## config.mk

```make
export PLATFORM = asap7
export DESIGN_NAME = keyboard_matrix
export DESIGN_NICKNAME = d
export VERILOG_FILES = /design/src/rtl/keyboard_matrix.sv
export SDC_FILE = /design/constraint.sdc
export NUM_CORES = 1
export LEC_CHECK = 0
export ABC_AREA = 1
export BUFFER_PORTS_ARGS = -buffer_cell BUFx2_ASAP7_75t_R
export CORE_AREA = 1 1 11.9 20.1
export CORNER = BC
export DETAILED_ROUTE_END_ITERATION = 8
export DIE_AREA = 0 0 12.9 21.1
export GPL_TIMING_DRIVEN = 0
export HOLD_SLACK_MARGIN = 3.0
export PLACE_DENSITY = 0.73
export SLEW_MARGIN = 20
export SYNTH_ARGS = -nofsm -noshare
export SYNTH_HDL_FRONTEND = slang
export SYNTH_SLANG_ARGS = --single-unit
```

## constraint.sdc

```tcl
# times in ps, capacitances in fF
create_clock -name CLK -period 370 [get_ports CLK]
set_input_delay 18.5 -clock CLK [delete_from_list [all_inputs] [get_ports CLK]]
set_output_delay 18.5 -clock CLK [all_outputs]
set_load 3 [all_outputs]
```

## src/rtl/keyboard_matrix.sv

```systemverilog
// keyboard_matrix
// Host-side key-state store for the emulated keyboard matrix read path.
// Make/break events arrive through a valid/ready handshake and are buffered
// in a small FIFO. They are applied to an 8x8 key-state array no faster than
// one per EVENT_GAP cycles, so the emulated CPU's row scan sees every
// transition. The read path returns registered, active-low column data for
// the selected row.
//
// Parameters:
//   FIFO_DEPTH   event FIFO entries (power of two, >= 2)
//   EVENT_GAP    minimum cycles between successive applied events (>= 1)
// Ports:
//   CLK          clock, rising edge
//   RST          asynchronous reset, active-high
//   EV_VALID     event offered
//   EV_READY     event FIFO can accept
//   EV_ROW       key row of the offered event
//   EV_COL       key column of the offered event
//   EV_MAKE      1 = press, 0 = release
//   CLEAR_ALL    synchronous flush: empty FIFO, release all keys
//   SELECTED_ROW row index from the matrix encoder
//   ROW_ACTIVE   1 when any row strobe is asserted
//   COL_DATA     registered active-low column bits for the selected row
//   PENDING      FIFO non-empty or gap timer running
module keyboard_matrix #(
   parameter int FIFO_DEPTH = 4,
   parameter int EVENT_GAP  = 16
) (
   input  logic       CLK,
   input  logic       RST,
   input  logic       EV_VALID,
   output logic       EV_READY,
   input  logic [2:0] EV_ROW,
   input  logic [2:0] EV_COL,
   input  logic       EV_MAKE,
   input  logic       CLEAR_ALL,
   input  logic [2:0] SELECTED_ROW,
   input  logic       ROW_ACTIVE,
   output logic [7:0] COL_DATA,
   output logic       PENDING
);

   localparam int AW = $clog2(FIFO_DEPTH);
   localparam int CW = (EVENT_GAP > 1) ? $clog2(EVENT_GAP) : 1;

   typedef enum logic {IDLE, GAP} state_t;

   state_t        state, state_nxt;
   logic [CW-1:0] cnt, cnt_nxt;

   // Pointers carry one extra bit so full and empty are distinguishable.
   logic [AW:0]   wr_ptr, rd_ptr;
   logic [6:0]    fifo_mem [FIFO_DEPTH];
   logic [6:0]    head;
   logic          full, empty, push, pop;

   logic [7:0]    key [8];

   assign full     = (wr_ptr[AW] != rd_ptr[AW]) && (wr_ptr[AW-1:0] == rd_ptr[AW-1:0]);
   assign empty    = (wr_ptr == rd_ptr);
   assign EV_READY = !full && !CLEAR_ALL && !RST;
   assign push     = EV_VALID && EV_READY;
   assign head     = fifo_mem[rd_ptr[AW-1:0]];
   assign PENDING  = !empty || (state == GAP);

   // FIFO storage holds data only; validity is tracked by the pointers.
   always_ff @(posedge CLK) begin
      if (push)
         fifo_mem[wr_ptr[AW-1:0]] <= {EV_ROW, EV_COL, EV_MAKE};
   end

   always_ff @(posedge CLK or posedge RST) begin
      if (RST) begin
         wr_ptr <= '0;
         rd_ptr <= '0;
      end else if (CLEAR_ALL) begin
         wr_ptr <= '0;
         rd_ptr <= '0;
      end else begin
         if (push)
            wr_ptr <= wr_ptr + 1'b1;
         if (pop)
            rd_ptr <= rd_ptr + 1'b1;
      end
   end

   always_ff @(posedge CLK or posedge RST) begin
      if (RST) begin
         state <= IDLE;
         cnt   <= '0;
      end else begin
         state <= state_nxt;
         cnt   <= cnt_nxt;
      end
   end

   // The counter is loaded with EVENT_GAP-1 at the pop and GAP is left on the
   // edge where it reaches 0, so the next pop lands exactly EVENT_GAP edges
   // after the previous one. A freshly pushed entry is never popped on the
   // same edge because the pop only looks at the pre-edge FIFO contents.
   always_comb begin
      state_nxt = state;
      cnt_nxt   = cnt;
      pop       = 1'b0;
      if (CLEAR_ALL) begin
         state_nxt = IDLE;
         cnt_nxt   = '0;
      end else begin
         case (state)
            IDLE: begin
               if (!empty) begin
                  pop       = 1'b1;
                  cnt_nxt   = CW'(EVENT_GAP - 1);
                  state_nxt = (EVENT_GAP > 1) ? GAP : IDLE;
               end
            end
            GAP: begin
               cnt_nxt = cnt - 1'b1;
               if (cnt == CW'(1))
                  state_nxt = IDLE;
            end
            default: state_nxt = IDLE;
         endcase
      end
   end

   always_ff @(posedge CLK or posedge RST) begin
      if (RST)
         key <= '{default: '0};
      else if (CLEAR_ALL)
         key <= '{default: '0};
      else if (pop)
         key[head[6:4]][head[3:1]] <= head[0];
   end

   // Samples the array before this edge's update, so a newly applied event
   // shows up on the read path one edge after it is written.
   always_ff @(posedge CLK or posedge RST) begin
      if (RST)
         COL_DATA <= 8'hFF;
      else
         COL_DATA <= ROW_ACTIVE ? ~key[SELECTED_ROW] : 8'hFF;
   end

endmodule

```

==> metrics.md, run 1 <==
| Metric | Value |
|---|---|
| Status | `finished, final reports clean` |
| PortBufs | `14` |
| M4 wire len | `83 µm` |
| Sequential area share after synthesis | `35.9%` |
| Max-cap violations | `0` |
| Number of global-route vias before repair | `6639` |
| Rows | `70` |
| Register bit count reported by yosys | `111` |
| Total CTS buffers | `9` |
| Slew Viols, Final | `0` |
| Largest net degree at the start of global routing | `48` |
| Fillcell total | `1151` |
| Total track usage | `9.92%` |
| Via count | `6840` |
| Synth cell types | `34` |
| DIE AREA | `272 µm²` |
| Grt ovf | `0` |
| Min-Delay Path Class | `primary input to asynchronous set/reset pin` |
| Share of the synthesized area in the top cell type | `28.5%` |
| Final period util | `68.9%` |
| Initial DRC count | `89` |
| Setup CP Type | `flop to flop` |
| Final Skew | `4.66 ps` |
| Die Wd | `12.9 µm` |
| Ys flop type | `DFFASRHQNx1` |
| R2R Path Start | `rd_ptr[0]$_DFFE_PP0P_` |
| RSZ-0062 raised after global routing | `false` |
| CTS sink count | `111` |
| Synthesized cell area | `110 µm²` |
| Core Area | `205 µm²` |
| Startpoint Class | `flop` |
| Dpl ws | `115 ps` |
| Yosys warning count | `1` |
| Die Span Y | `21.1 µm` |
| CP arrival | `292 ps` |
| Hold_ws | `5.50 ps` |
| Max IR drop VDD | `5710 µV` |
| Root Driver | `BUFx4` |
| DRT M2 WL | `679 µm` |
| Area Growth Syn to Fin | `11.5%` |
| Dominant cell type by area after synthesis | `DFFASRHQNx1` |
| Detailed Routing Iterations Pass 1 | `3` |
| Actual slew at the worst max-slew pin | `105 ps` |
| Initial Util | `53.8%` |
| Antenna viol nets, final | `0` |
| RePlAce Congestion | `0.552` |
| Leak pwr | `59.9 nW` |
| Clock Latency Late Sink | `52 ps` |
| Data required, critical path | `407 ps` |
| Proportion of layout cells with a drive suffix above 1 | `21.4%` |
| Vias per cell | `6.50` |
| Diode count | `0` |
| Worst-path fanout max | `10` |
| Clock Pin Slew Worst Setup and Hold Paths | `24 ps` |
| CP startpoint | `rd_ptr[0]$_DFFE_PP0P_` |
| Final WL | `2140 µm` |
| Minimum clock period | `255 ps` |
| Synthesized area per cell | `0.142 µm²` |
| Final hold vios | `0` |
| Rel. slew slack | `67.3%` |
| Finished layout cell area | `123 µm²` |
| Maximum clock rate | `3920 MHz` |
| First-pass GRT wire length | `3420 µm` |
| Dpl hpwl | `1650 µm` |
| Power Density | `15100 nW/µm²` |
| FF-to-FF path depth | `11` |
| NumNets Final | `923` |
| Count leader, synth | `NOR2x1` |
| Io pins | `25` |
| H-tree Lvls | `3` |
| Crit end category | `flop` |
| Top post-synthesis cells by count | `NOR2x1 (164), AO21x1 (93), DFFASRHQNx1 (83)` |
| Max Buffers Root-to-Sink | `2` |
| Synth async-reset ratio | `74.8%` |
| Final setup violation count | `0` |
| CTS tree | `done` |
| DRC viols | `0` |
| Area contributors post-synth | `DFFASRHQNx1 (29%), NOR2x1 (13%), NOR3x1 (9.3%)` |
| Placement Cell Area | `119 µm²` |
| M3 routed WL | `1330 µm` |
| Worst setup margin | `115 ps` |
| Wire per inst | `2.03 µm` |
| Cells after synthesis | `778` |
[cells by family (layout without fill, tap and decap cells)]
kind of cell / Yosys count / after routing / share of synthesized area [%]
other cells: 1 / 83 / 0.0396
xor+xnor: 7 / 7 / 1.02
buf+inv: 88 / 141 / 6.22
flops: 111 / 111 / 35.9
compound gates: 204 / 204 / 19.0
simple gates: 367 / 367 / 37.9
[per-layer routing]
layer  global-route usage [%]  vias up  part of all wire [%]
M1                          -     2731                     -
M2                       18.3     3903                    32
M3                       25.3      185                    62
M4                       1.29       21                   3.9
M5                       2.16        0                   1.7
M6                          0        0                     0
M7                          0        -                     0
[report_power, final]
group          total (W)  internal, W  leakage (nW)  switching, W
clock           0.000287     0.000128          1.74      0.000158
combinational    0.00109     0.000300          45.6      0.000791
sequential      0.000480     0.000432          12.5     0.0000481
[final timing paths]
kind,end,slack [ps]
max reg2reg,key[37]$_DFFE_PP0P_,115
max,key[37]$_DFFE_PP0P_,115
min reg2reg,fifo_mem[3][0]$_DFFE_PP_,43
min in group CLK,cnt[2]$_DFFE_PP0P_,8
max in group asynchronous,rd_ptr[2]$_DFFE_PP0P_,279
min,key[18]$_DFFE_PP0P_,6
[final cells by class]
class	count	area, µm²	share of cell area (%)
clock inverter	4	0.365	0.296
timing repair buffer	37	2.95	2.39
tap	140	4.08	3.32
inverter	38	2.33	1.90
buffer	50	4.56	3.71
clock buffer	12	1.71	1.39
multi-input combinational	578	63.8	51.9
tie	83	3.63	2.95
sequential	111	39.6	32.2
[state kept, by name (all words and copies together), names as in the netlist]
register / flops
COL_DATA: 8
cnt: 4
fifo_mem: 28
key: 64
rd_ptr: 3
state: 1
wr_ptr: 3
[critical path, cell delays in order (launching register included)]
cell and delay (ps):
DFFASRHQNx1 52, BUFx12f 21, INVx11 9, BUFx12f 15, NOR2x1 12, NOR2x2 10
NOR2x2 16, INVx4 10, NOR2x2 19, NAND2x2 36, NOR3x1 17, NOR2x1 10
[placed cells by master, fill, tap and decap left out, types with 2 or more instances in the layout]
master	instances
NOR2x1	164
AO21x1	93
DFFASRHQNx1	83
TIEHIx1	83
AOI21x1	74
BUFx2	70
NOR3x1	64
NAND2x1	48
NAND3x1	30
DFFHQNx1	28
OAI21x1	26
NOR2x2	23
INVx1	20
NAND2x2	14
AND2x2	12
OA21x2	11
BUFx4	10
BUFx3	9
INVx4	7
INVx2	6
INVx3	5
XOR2x2	4
OR2x2	4
BUFx12f	3
XNOR2x2	3
NAND3x2	3
INVx5	3
BUFx6f	2
AND3x1	2
[timing repair]
action | CTS | global route
endpoints found under the setup margin | 0 | 0
setup buffers | 0 | 0
endpoints found under the hold margin | 74 | 0
hold buffers | 22 | 0
gates resized for setup | 0 | 0
[metrics by stage]
stage / util, % / power, W / std cells / setup TNS, ps
after global placement: 58.0 / 0.00157 / 1014 / -1299
after floorplan: - / 0.00146 / 860 / 0
after detailed placement: 58.2 / 0.00158 / 1015 / 0
after global routing: 60.0 / 0.00192 / 1053 / 0
final: 60.0 / 0.00186 / 1053 / 0
after CTS: 60.0 / 0.00186 / 1053 / 0
Power figures use the tool's default switching activity.
==> run 2: changes to the inputs <==
--- a/config.mk
+++ b/config.mk
@@ -13,7 +13,7 @@
 export DIE_AREA = 0 0 12.9 21.1
 export GPL_TIMING_DRIVEN = 0
 export HOLD_SLACK_MARGIN = 3.0
-export PLACE_DENSITY = 0.73
+export PLACE_DENSITY = 0.75
 export SLEW_MARGIN = 20
 export SYNTH_ARGS = -nofsm -noshare
 export SYNTH_HDL_FRONTEND = slang
==> constraint.sdc (replaced) <==
# times in ps, capacitances in fF
create_clock -name CLK -period 200 [get_ports CLK]
set_input_delay 10 -clock CLK [delete_from_list [all_inputs] [get_ports CLK]]
set_output_delay 10 -clock CLK [all_outputs]
set_load 3 [all_outputs]
==> run 2 against run 1 <==
Compared with the run above: the run now ends with hold timing, setup timing unresolved; worst hold slack lost 9.4 ps; combinational power grew to 2.6 times the previous value; sequential share of layout area shrank 3.8 points; sequential power grew 85%.
==> metrics.md, run 2 (synthesis results as in run 1) <==
| Metric | Value |
|---|---|
| Minimum clock period | `239 ps (was 255 ps)` |
| Final core utilization | `67.9% (was 60.0%)` |
| PortBufs | `14 (unchanged)` |
| Finished layout cell area | `139 µm² (was 123 µm²)` |
| CP arrival | `277 ps (was 292 ps)` |
| Root Driver | `BUFx4 (unchanged)` |
| Non-filler cells in the finished layout | `1144 (was 1053)` |
| Status | `finished with violations (was finished, final reports clean)` |
| NumNets Final | `1014 (was 923)` |
| H-tree Lvls | `3 (unchanged)` |
| Rel. slew slack | `29.5% (was 67.3%)` |
| CTS sink count | `111 (unchanged)` |
| Proportion of layout cells with a drive suffix above 1 | `32.1% (was 21.4%)` |
| Worst-path fanout max | `8 (was 10)` |
| CTS tree | `done (unchanged)` |
| Worst setup margin | `-38.9 ps (was 115 ps)` |
| Slew Viols, Final | `0 (unchanged)` |
| Initial DRC count | `60 (was 89)` |
| Setup CP Type | `flop to flop (unchanged)` |
| Initial Util | `53.8% (unchanged)` |
| Max-cap violations | `0 (unchanged)` |
| Dpl hpwl | `1620 µm (was 1650 µm)` |
| Hold_ws | `-3.91 ps (was 5.50 ps)` |
| Crit end category | `flop (unchanged)` |
| Placement Cell Area | `120 µm² (was 119 µm²)` |
| Clock Pin Slew Worst Setup and Hold Paths | `26 ps (was 24 ps)` |
| Total track usage | `11.0% (was 9.92%)` |
| Area Growth Syn to Fin | `26.3% (was 11.5%)` |
| Via count | `7445 (was 6840)` |
| Actual slew at the worst max-slew pin | `226 ps (was 105 ps)` |
| Failing checks | `hold timing, setup timing` |
| First-pass GRT wire length | `3730 µm (was 3420 µm)` |
| Core Area | `205 µm² (unchanged)` |
| Detailed Routing Iterations Pass 1 | `4 (was 3)` |
| DRC viols | `0 (unchanged)` |
| DIE AREA | `272 µm² (unchanged)` |
| Rows | `70 (unchanged)` |
| Most frequent cells in the layout | `NOR2x1 (156), AO21x1 (92), DFFASRHQNx1 (83), TIEHIx1 (83), BUFx2 (75) (was NOR2x1 (164), AO21x1 (93), DFFASRHQNx1 (83), TIEHIx1 (83), AOI21x1 (74))` |
| Startpoint Class | `flop (unchanged)` |
| Reg with most FFs | `key (unchanged)` |
| Diode count | `0 (unchanged)` |
| Tot Pwr | `0.00423 W (was 0.00186 W)` |
| Final setup violation count | `104 (was 0)` |
| FF-to-FF path depth | `12 (was 11)` |
| Fillcell total | `972 (was 1151)` |
| Leak pwr | `79.2 nW (was 59.9 nW)` |
| Power Density | `30400 nW/µm² (was 15100 nW/µm²)` |
| Final WL | `2470 µm (was 2140 µm)` |
| Final period util | `119% (was 68.9%)` |
| Vias per cell | `6.51 (was 6.50)` |
| Final Skew | `4.43 ps (was 4.66 ps)` |
| Number of global-route vias before repair | `7120 (was 6639)` |
| Io pins | `25 (unchanged)` |
| Total CTS buffers | `9 (unchanged)` |
| Grt ovf | `0 (unchanged)` |
| Die Span Y | `21.1 µm (unchanged)` |
| Antenna viol nets, final | `0 (unchanged)` |
| Die Wd | `12.9 µm (unchanged)` |
| R2R Path Start | `rd_ptr[0]$_DFFE_PP0P_ (unchanged)` |
| RePlAce Congestion | `0.551 (was 0.552)` |
| Clock Latency Late Sink | `52 ps (about the same)` |
| Maximum clock rate | `4190 MHz (was 3920 MHz)` |
| Max IR drop VDD | `12500 µV (was 5710 µV)` |
| Data required, critical path | `238 ps (was 407 ps)` |
| RSZ-0062 raised after global routing | `true (was false)` |
| Cells after DPL | `1014 (was 1015)` |
| Min-Delay Path Class | `primary input to asynchronous set/reset pin (unchanged)` |
| CP startpoint | `rd_ptr[0]$_DFFE_PP0P_ (unchanged)` |
| Most common cell after layout, fill and taps aside | `NOR2x1 (unchanged)` |
| Largest net degree at the start of global routing | `69 (was 48)` |
| Final hold vios | `10 (was 0)` |
| Max Buffers Root-to-Sink | `2 (unchanged)` |
| Number of flip-flops under the largest register name | `64 (unchanged)` |
| Wire per inst | `2.16 µm (was 2.03 µm)` |
[run 2: cell type report]
cell class,count,area [µm²],share of cell area [%]
Timing Repair Buffer,125,13.9,9.96
Tap cell,140,4.08,2.93
Clock inverter,4,0.612,0.439
Inverter,38,2.57,1.84
Tie cell,83,3.63,2.61
Clock buffer,12,1.34,0.963
Sequential cell,111,39.6,28.4
Multi-Input combinational cell,582,68.1,48.8
Buffer,49,5.54,3.98
[run 2: timing repair]
action                                  in CTS  in global routing
hold buffers                                29                  1
endpoints found under the hold margin       55                  3
setup buffers                               57                 17
endpoints found under the setup margin      99                105
resized for setup                           79                 34
pin swaps                                   77                 51
gates cloned                                10                  1
[run 2: critical path, stage by stage, from the launching register on]
cell and delay [ps]:
DFFASRHQNx1 46, BUFx12 23, INVx11 9, BUFx12f 15
NOR2x1 9, NOR2x1 13, NOR2x2 17, BUFx3 18
NOR2x2 12, NAND2x2 14, BUFx6f 17, NOR3x1 11
NOR2x1 9
[run 2: final timing paths]
kind / endpoint / slack, ps
setup / recovery: key[50]$_DFFE_PP0P_ / -39
hold / removal: key[21]$_DFFE_PP0P_ / -4
setup reg to reg: key[50]$_DFFE_PP0P_ / -39
hold reg to reg: fifo_mem[2][0]$_DFFE_PP_ / 43
max in group asynchronous: COL_DATA[5]$_DFF_PP1_ / 127
min in group CLK: fifo_mem[0][4]$_DFFE_PP_ / 5
[run 2: per-layer routing]
layer,up-vias,part of all wire (%),global-route usage (%),routed length [µm]
M1,2898,-,-,-
M2,4186,29,20.5,711
M3,317,62,27.1,1540
M4,44,5.6,1.35,137
M5,0,3.2,3.31,78
M6,0,0,0,0
M7,-,0,0,0
[run 2: power by group]
part	internal [W]	leakage [nW]	total, W	switching [W]
Combinational	0.00108	65.3	0.00286	0.00178
Sequential	0.000799	12.5	0.000889	0.0000899
Clock	0.000180	1.38	0.000480	0.000300
[run 2: through the flow]
stage	setup slack [ps]	TNS (ps)	hold slack [ps]
2_1_floorplan	-19.2	-1290	25.3
3_3_place_gp	-52.0	-3792	36.3
3_5_place_dp	-50.9	-3789	36.4
4_1_cts	-38.8	-3107	3.05
5_1_grt	-44.8	-3869	0.883
6_report	-38.9	-3274	-3.91
==> run 3: changes to the inputs <==
--- a/config.mk
+++ b/config.mk
@@ -9,6 +9,7 @@
 export BUFFER_PORTS_ARGS = -buffer_cell BUFx2_ASAP7_75t_R
 export CORE_AREA = 1 1 11.9 20.1
 export CORNER = BC
+export CTS_BUF_LIST = BUFx16f_ASAP7_75t_R
 export DETAILED_ROUTE_END_ITERATION = 8
 export DIE_AREA = 0 0 12.9 21.1
 export GPL_TIMING_DRIVEN = 0
==> constraint.sdc (replaced) <==
# times in ps, capacitances in fF
create_clock -name CLK -period 213 [get_ports CLK]
set_input_delay 10.65 -clock CLK [delete_from_list [all_inputs] [get_ports CLK]]
set_output_delay 10.65 -clock CLK [all_outputs]
set_load 3 [all_outputs]
==> run 3 against run 2 <==
Compared with the run above: the run ends with setup timing unresolved; register-to-register slack gained 8 ps; sequential share of layout area down 0.092 points; sequential power shrank 5.3%; utilization grew 0.22 points; critical path depth decreased by 2; design area is 0.32% higher; first-iteration DRC count grew 50%.
==> metrics.md, run 3 (synthesis results as in run 1) <==
| Metric | Value |
|---|---|
| Critical path's most frequent cell | `BUFx6f (was NOR2x1)` |
| Total CTS buffers | `9 (unchanged)` |
| Most common cell after layout, fill and taps aside | `NOR2x1 (unchanged)` |
| Die Span Y | `21.1 µm (unchanged)` |
| Rel. slew slack | `74.7% (was 29.5%)` |
| Rows | `70 (unchanged)` |
| Non-filler cells in the finished layout | `1119 (was 1144)` |
| Fillcell total | `967 (was 972)` |
| Startpoint Class | `flop (unchanged)` |
| CP max stage delay | `44 ps (was 46 ps)` |
| DRC viols | `0 (unchanged)` |
| Via count | `7264 (was 7445)` |
| Grt ovf | `0 (unchanged)` |
| Status | `finished with violations (unchanged)` |
| Finished layout cell area | `140 µm² (was 139 µm²)` |
| Antenna viol nets, final | `0 (unchanged)` |
| Clock Pin Slew Worst Setup and Hold Paths | `12 ps (was 26 ps)` |
| Cell with the largest stage delay on the worst path | `DFFASRHQNx1 (unchanged)` |
| CTS sink count | `111 (unchanged)` |
| Buf/Inv on CP | `3 (was 5)` |
| Maximum clock rate | `4100 MHz (was 4190 MHz)` |
| Min-Delay Path Class | `primary input to asynchronous set/reset pin (unchanged)` |
| Io pins | `25 (unchanged)` |
| Worst setup margin | `-30.8 ps (was -38.9 ps)` |
| M4 wire len | `126 µm (was 137 µm)` |
| Clock Latency Late Sink | `41 ps (was 52 ps)` |
| Dpl hpwl | `1630 µm (was 1620 µm)` |
| Root Driver | `BUFx16f (was BUFx4)` |
| PortBufs | `14 (unchanged)` |
| Crit end category | `flop (unchanged)` |
| Power Density | `30200 nW/µm² (was 30400 nW/µm²)` |
| Initial DRC count | `90 (was 60)` |
| RSZ-0062 raised after global routing | `true (unchanged)` |
| Setup CP Type | `flop to flop (unchanged)` |
| Cells after DPL | `1014 (unchanged)` |
| Final period util | `114% (was 119%)` |
| M3 routed WL | `1520 µm (was 1540 µm)` |
| Top cell family by delay on the critical path | `simple AND/OR/NAND/NOR gates (unchanged)` |
| Slew Viols, Final | `0 (unchanged)` |
| Max Buffers Root-to-Sink | `2 (unchanged)` |
| Detailed Routing Iterations Pass 1 | `4 (unchanged)` |
| Proportion of layout cells with a drive suffix above 1 | `31.5% (was 32.1%)` |
| Dpl ws | `-33.1 ps (was -50.9 ps)` |
| CP arrival | `269 ps (was 277 ps)` |
| DRT M2 WL | `697 µm (was 711 µm)` |
| H-tree Lvls | `3 (unchanged)` |
| Worst path cell trace | `BUFx12 -> BUFx6f -> XNOR2x2 -> NAND2x1 -> OAI21x1 -> NOR2x2 -> NAND2x2 -> BUFx6f -> NOR3x1 -> NOR2x1 (was BUFx12 -> INVx11 -> BUFx12f -> NOR2x1 -> NOR2x1 -> NOR2x2 -> BUFx3 -> NOR2x2 -> NAND2x2 -> BUFx6f -> NOR3x1 -> NOR2x1)` |
| Placement Cell Area | `119 µm² (was 120 µm²)` |
| Vias per cell | `6.49 (was 6.51)` |
| Data required, critical path | `238 ps (about the same)` |
| Area Growth Syn to Fin | `26.7% (was 26.3%)` |
| Number of global-route vias before repair | `7017 (was 7120)` |
| NumNets Final | `989 (was 1014)` |
| Number of flip-flops under the largest register name | `64 (unchanged)` |
| Largest net degree at the start of global routing | `85 (was 69)` |
| Leak pwr | `78.2 nW (was 79.2 nW)` |
| Minimum clock period | `244 ps (was 239 ps)` |
| Max-cap violations | `0 (unchanged)` |
| Most frequent cells in the layout | `NOR2x1 (154), AO21x1 (92), DFFASRHQNx1 (83), TIEHIx1 (83), AOI21x1 (74) (was NOR2x1 (156), AO21x1 (92), DFFASRHQNx1 (83), TIEHIx1 (83), BUFx2 (75))` |
| Initial Util | `53.8% (unchanged)` |
| RePlAce Congestion | `0.566 (was 0.551)` |
| Final WL | `2420 µm (was 2470 µm)` |
| Diode count | `0 (unchanged)` |
| Final setup violation count | `100 (was 104)` |
| Actual slew at the worst max-slew pin | `80.8 ps (was 226 ps)` |
| Failing checks | `setup timing (was hold timing, setup timing)` |
| Final Skew | `5.21 ps (was 4.43 ps)` |
| Total track usage | `10.9% (was 11.0%)` |
| Worst-path fanout max | `8 (unchanged)` |
| CTS tree | `done (unchanged)` |
| DIE AREA | `272 µm² (unchanged)` |
| First-pass GRT wire length | `3700 µm (was 3730 µm)` |
| Final hold vios | `0 (was 10)` |
| Reg with most FFs | `key (unchanged)` |
| Wire per inst | `2.16 µm (about the same)` |
| Core Area | `205 µm² (unchanged)` |
| Die Wd | `12.9 µm (unchanged)` |
| Max IR drop VDD | `12200 µV (was 12500 µV)` |
==> run 3: where the power goes <==
| group | internal [W] | switching [W] | leakage (nW) |
|---|---|---|---|
| clock | 0.000445 | 0.000338 | 3.66 |
| sequential | 0.000756 | 0.0000856 | 12.5 |
| combinational | 0.000934 | 0.00166 | 62.0 |
| total | 0.00213 | 0.00209 | 78.2 |
==> run 3: through the flow <==
step / hold WS, ps / total power, W / util, % / TNS, ps
3_5_place_dp: 37.0 / 0.00276 / 58.2 / -2629
5_1_grt: 5.61 / 0.00433 / 68.2 / -3039
6_report: 5.98 / 0.00422 / 68.2 / -2368
3_3_place_gp: 36.8 / 0.00274 / 58.2 / -2537
2_1_floorplan: 25.9 / 0.00255 / - / -331
4_1_cts: 4.61 / 0.00403 / 65.8 / -1731
==> run 3: routing by layer <==
metal / share of wire [%] / GRT usage (%) / vias up
M4: 5.2 / 1.46 / 37
M6: 0 / 0 / 0
M3: 63 / 27.6 / 267
M1: - / - / 2837
M7: 0 / 0 / -
M2: 29 / 19.6 / 4121
M5: 3.3 / 2.97 / 2
==> run 3: area by class of cell <==
class / count / area (µm²) / area share, %
Inverter: 38 / 2.58 / 1.85
Timing Repair Buffer: 102 / 11.5 / 8.21
Clock inverter: 6 / 0.948 / 0.678
Buffer: 50 / 5.39 / 3.86
Multi-Input combinational cell: 579 / 68.9 / 49.3
Sequential cell: 111 / 39.6 / 28.3
Tap cell: 140 / 4.08 / 2.92
Tie cell: 83 / 3.63 / 2.60
Clock buffer: 10 / 3.21 / 2.29
==> run 3: final timing paths <==
path | start | to | slack (ps) | cells past startpoint
max | rd_ptr[0]$_DFFE_PP0P_ | key[54]$_DFFE_PP0P_ | -31 | 10
min | RST | key[17]$_DFFE_PP0P_ | 6 | 5
max reg2reg | rd_ptr[0]$_DFFE_PP0P_ | key[54]$_DFFE_PP0P_ | -31 | 10
min reg2reg | fifo_mem[1][0]$_DFFE_PP_ | fifo_mem[1][0]$_DFFE_PP_ | 44 | 2
max in group asynchronous | RST | key[40]$_DFFE_PP0P_ | 116 | 6
min in group CLK | EV_ROW[2] | fifo_mem[2][6]$_DFFE_PP_ | 7 | 4
==> run 3: tightest hold or removal path: cells and delay by family <==
family / cells / cell delay (ps)
buf+inv: 5 / 55
==> run 3: what timing repair did <==
item | in CTS | in global routing
gates cloned | 6 | 0
hold endpoints to repair | 35 | 38
setup buffers | 51 | 12
endpoints found under the setup margin | 97 | 99
gates resized for setup | 88 | 24
pin swaps | 53 | 41
hold buffers | 15 | 3
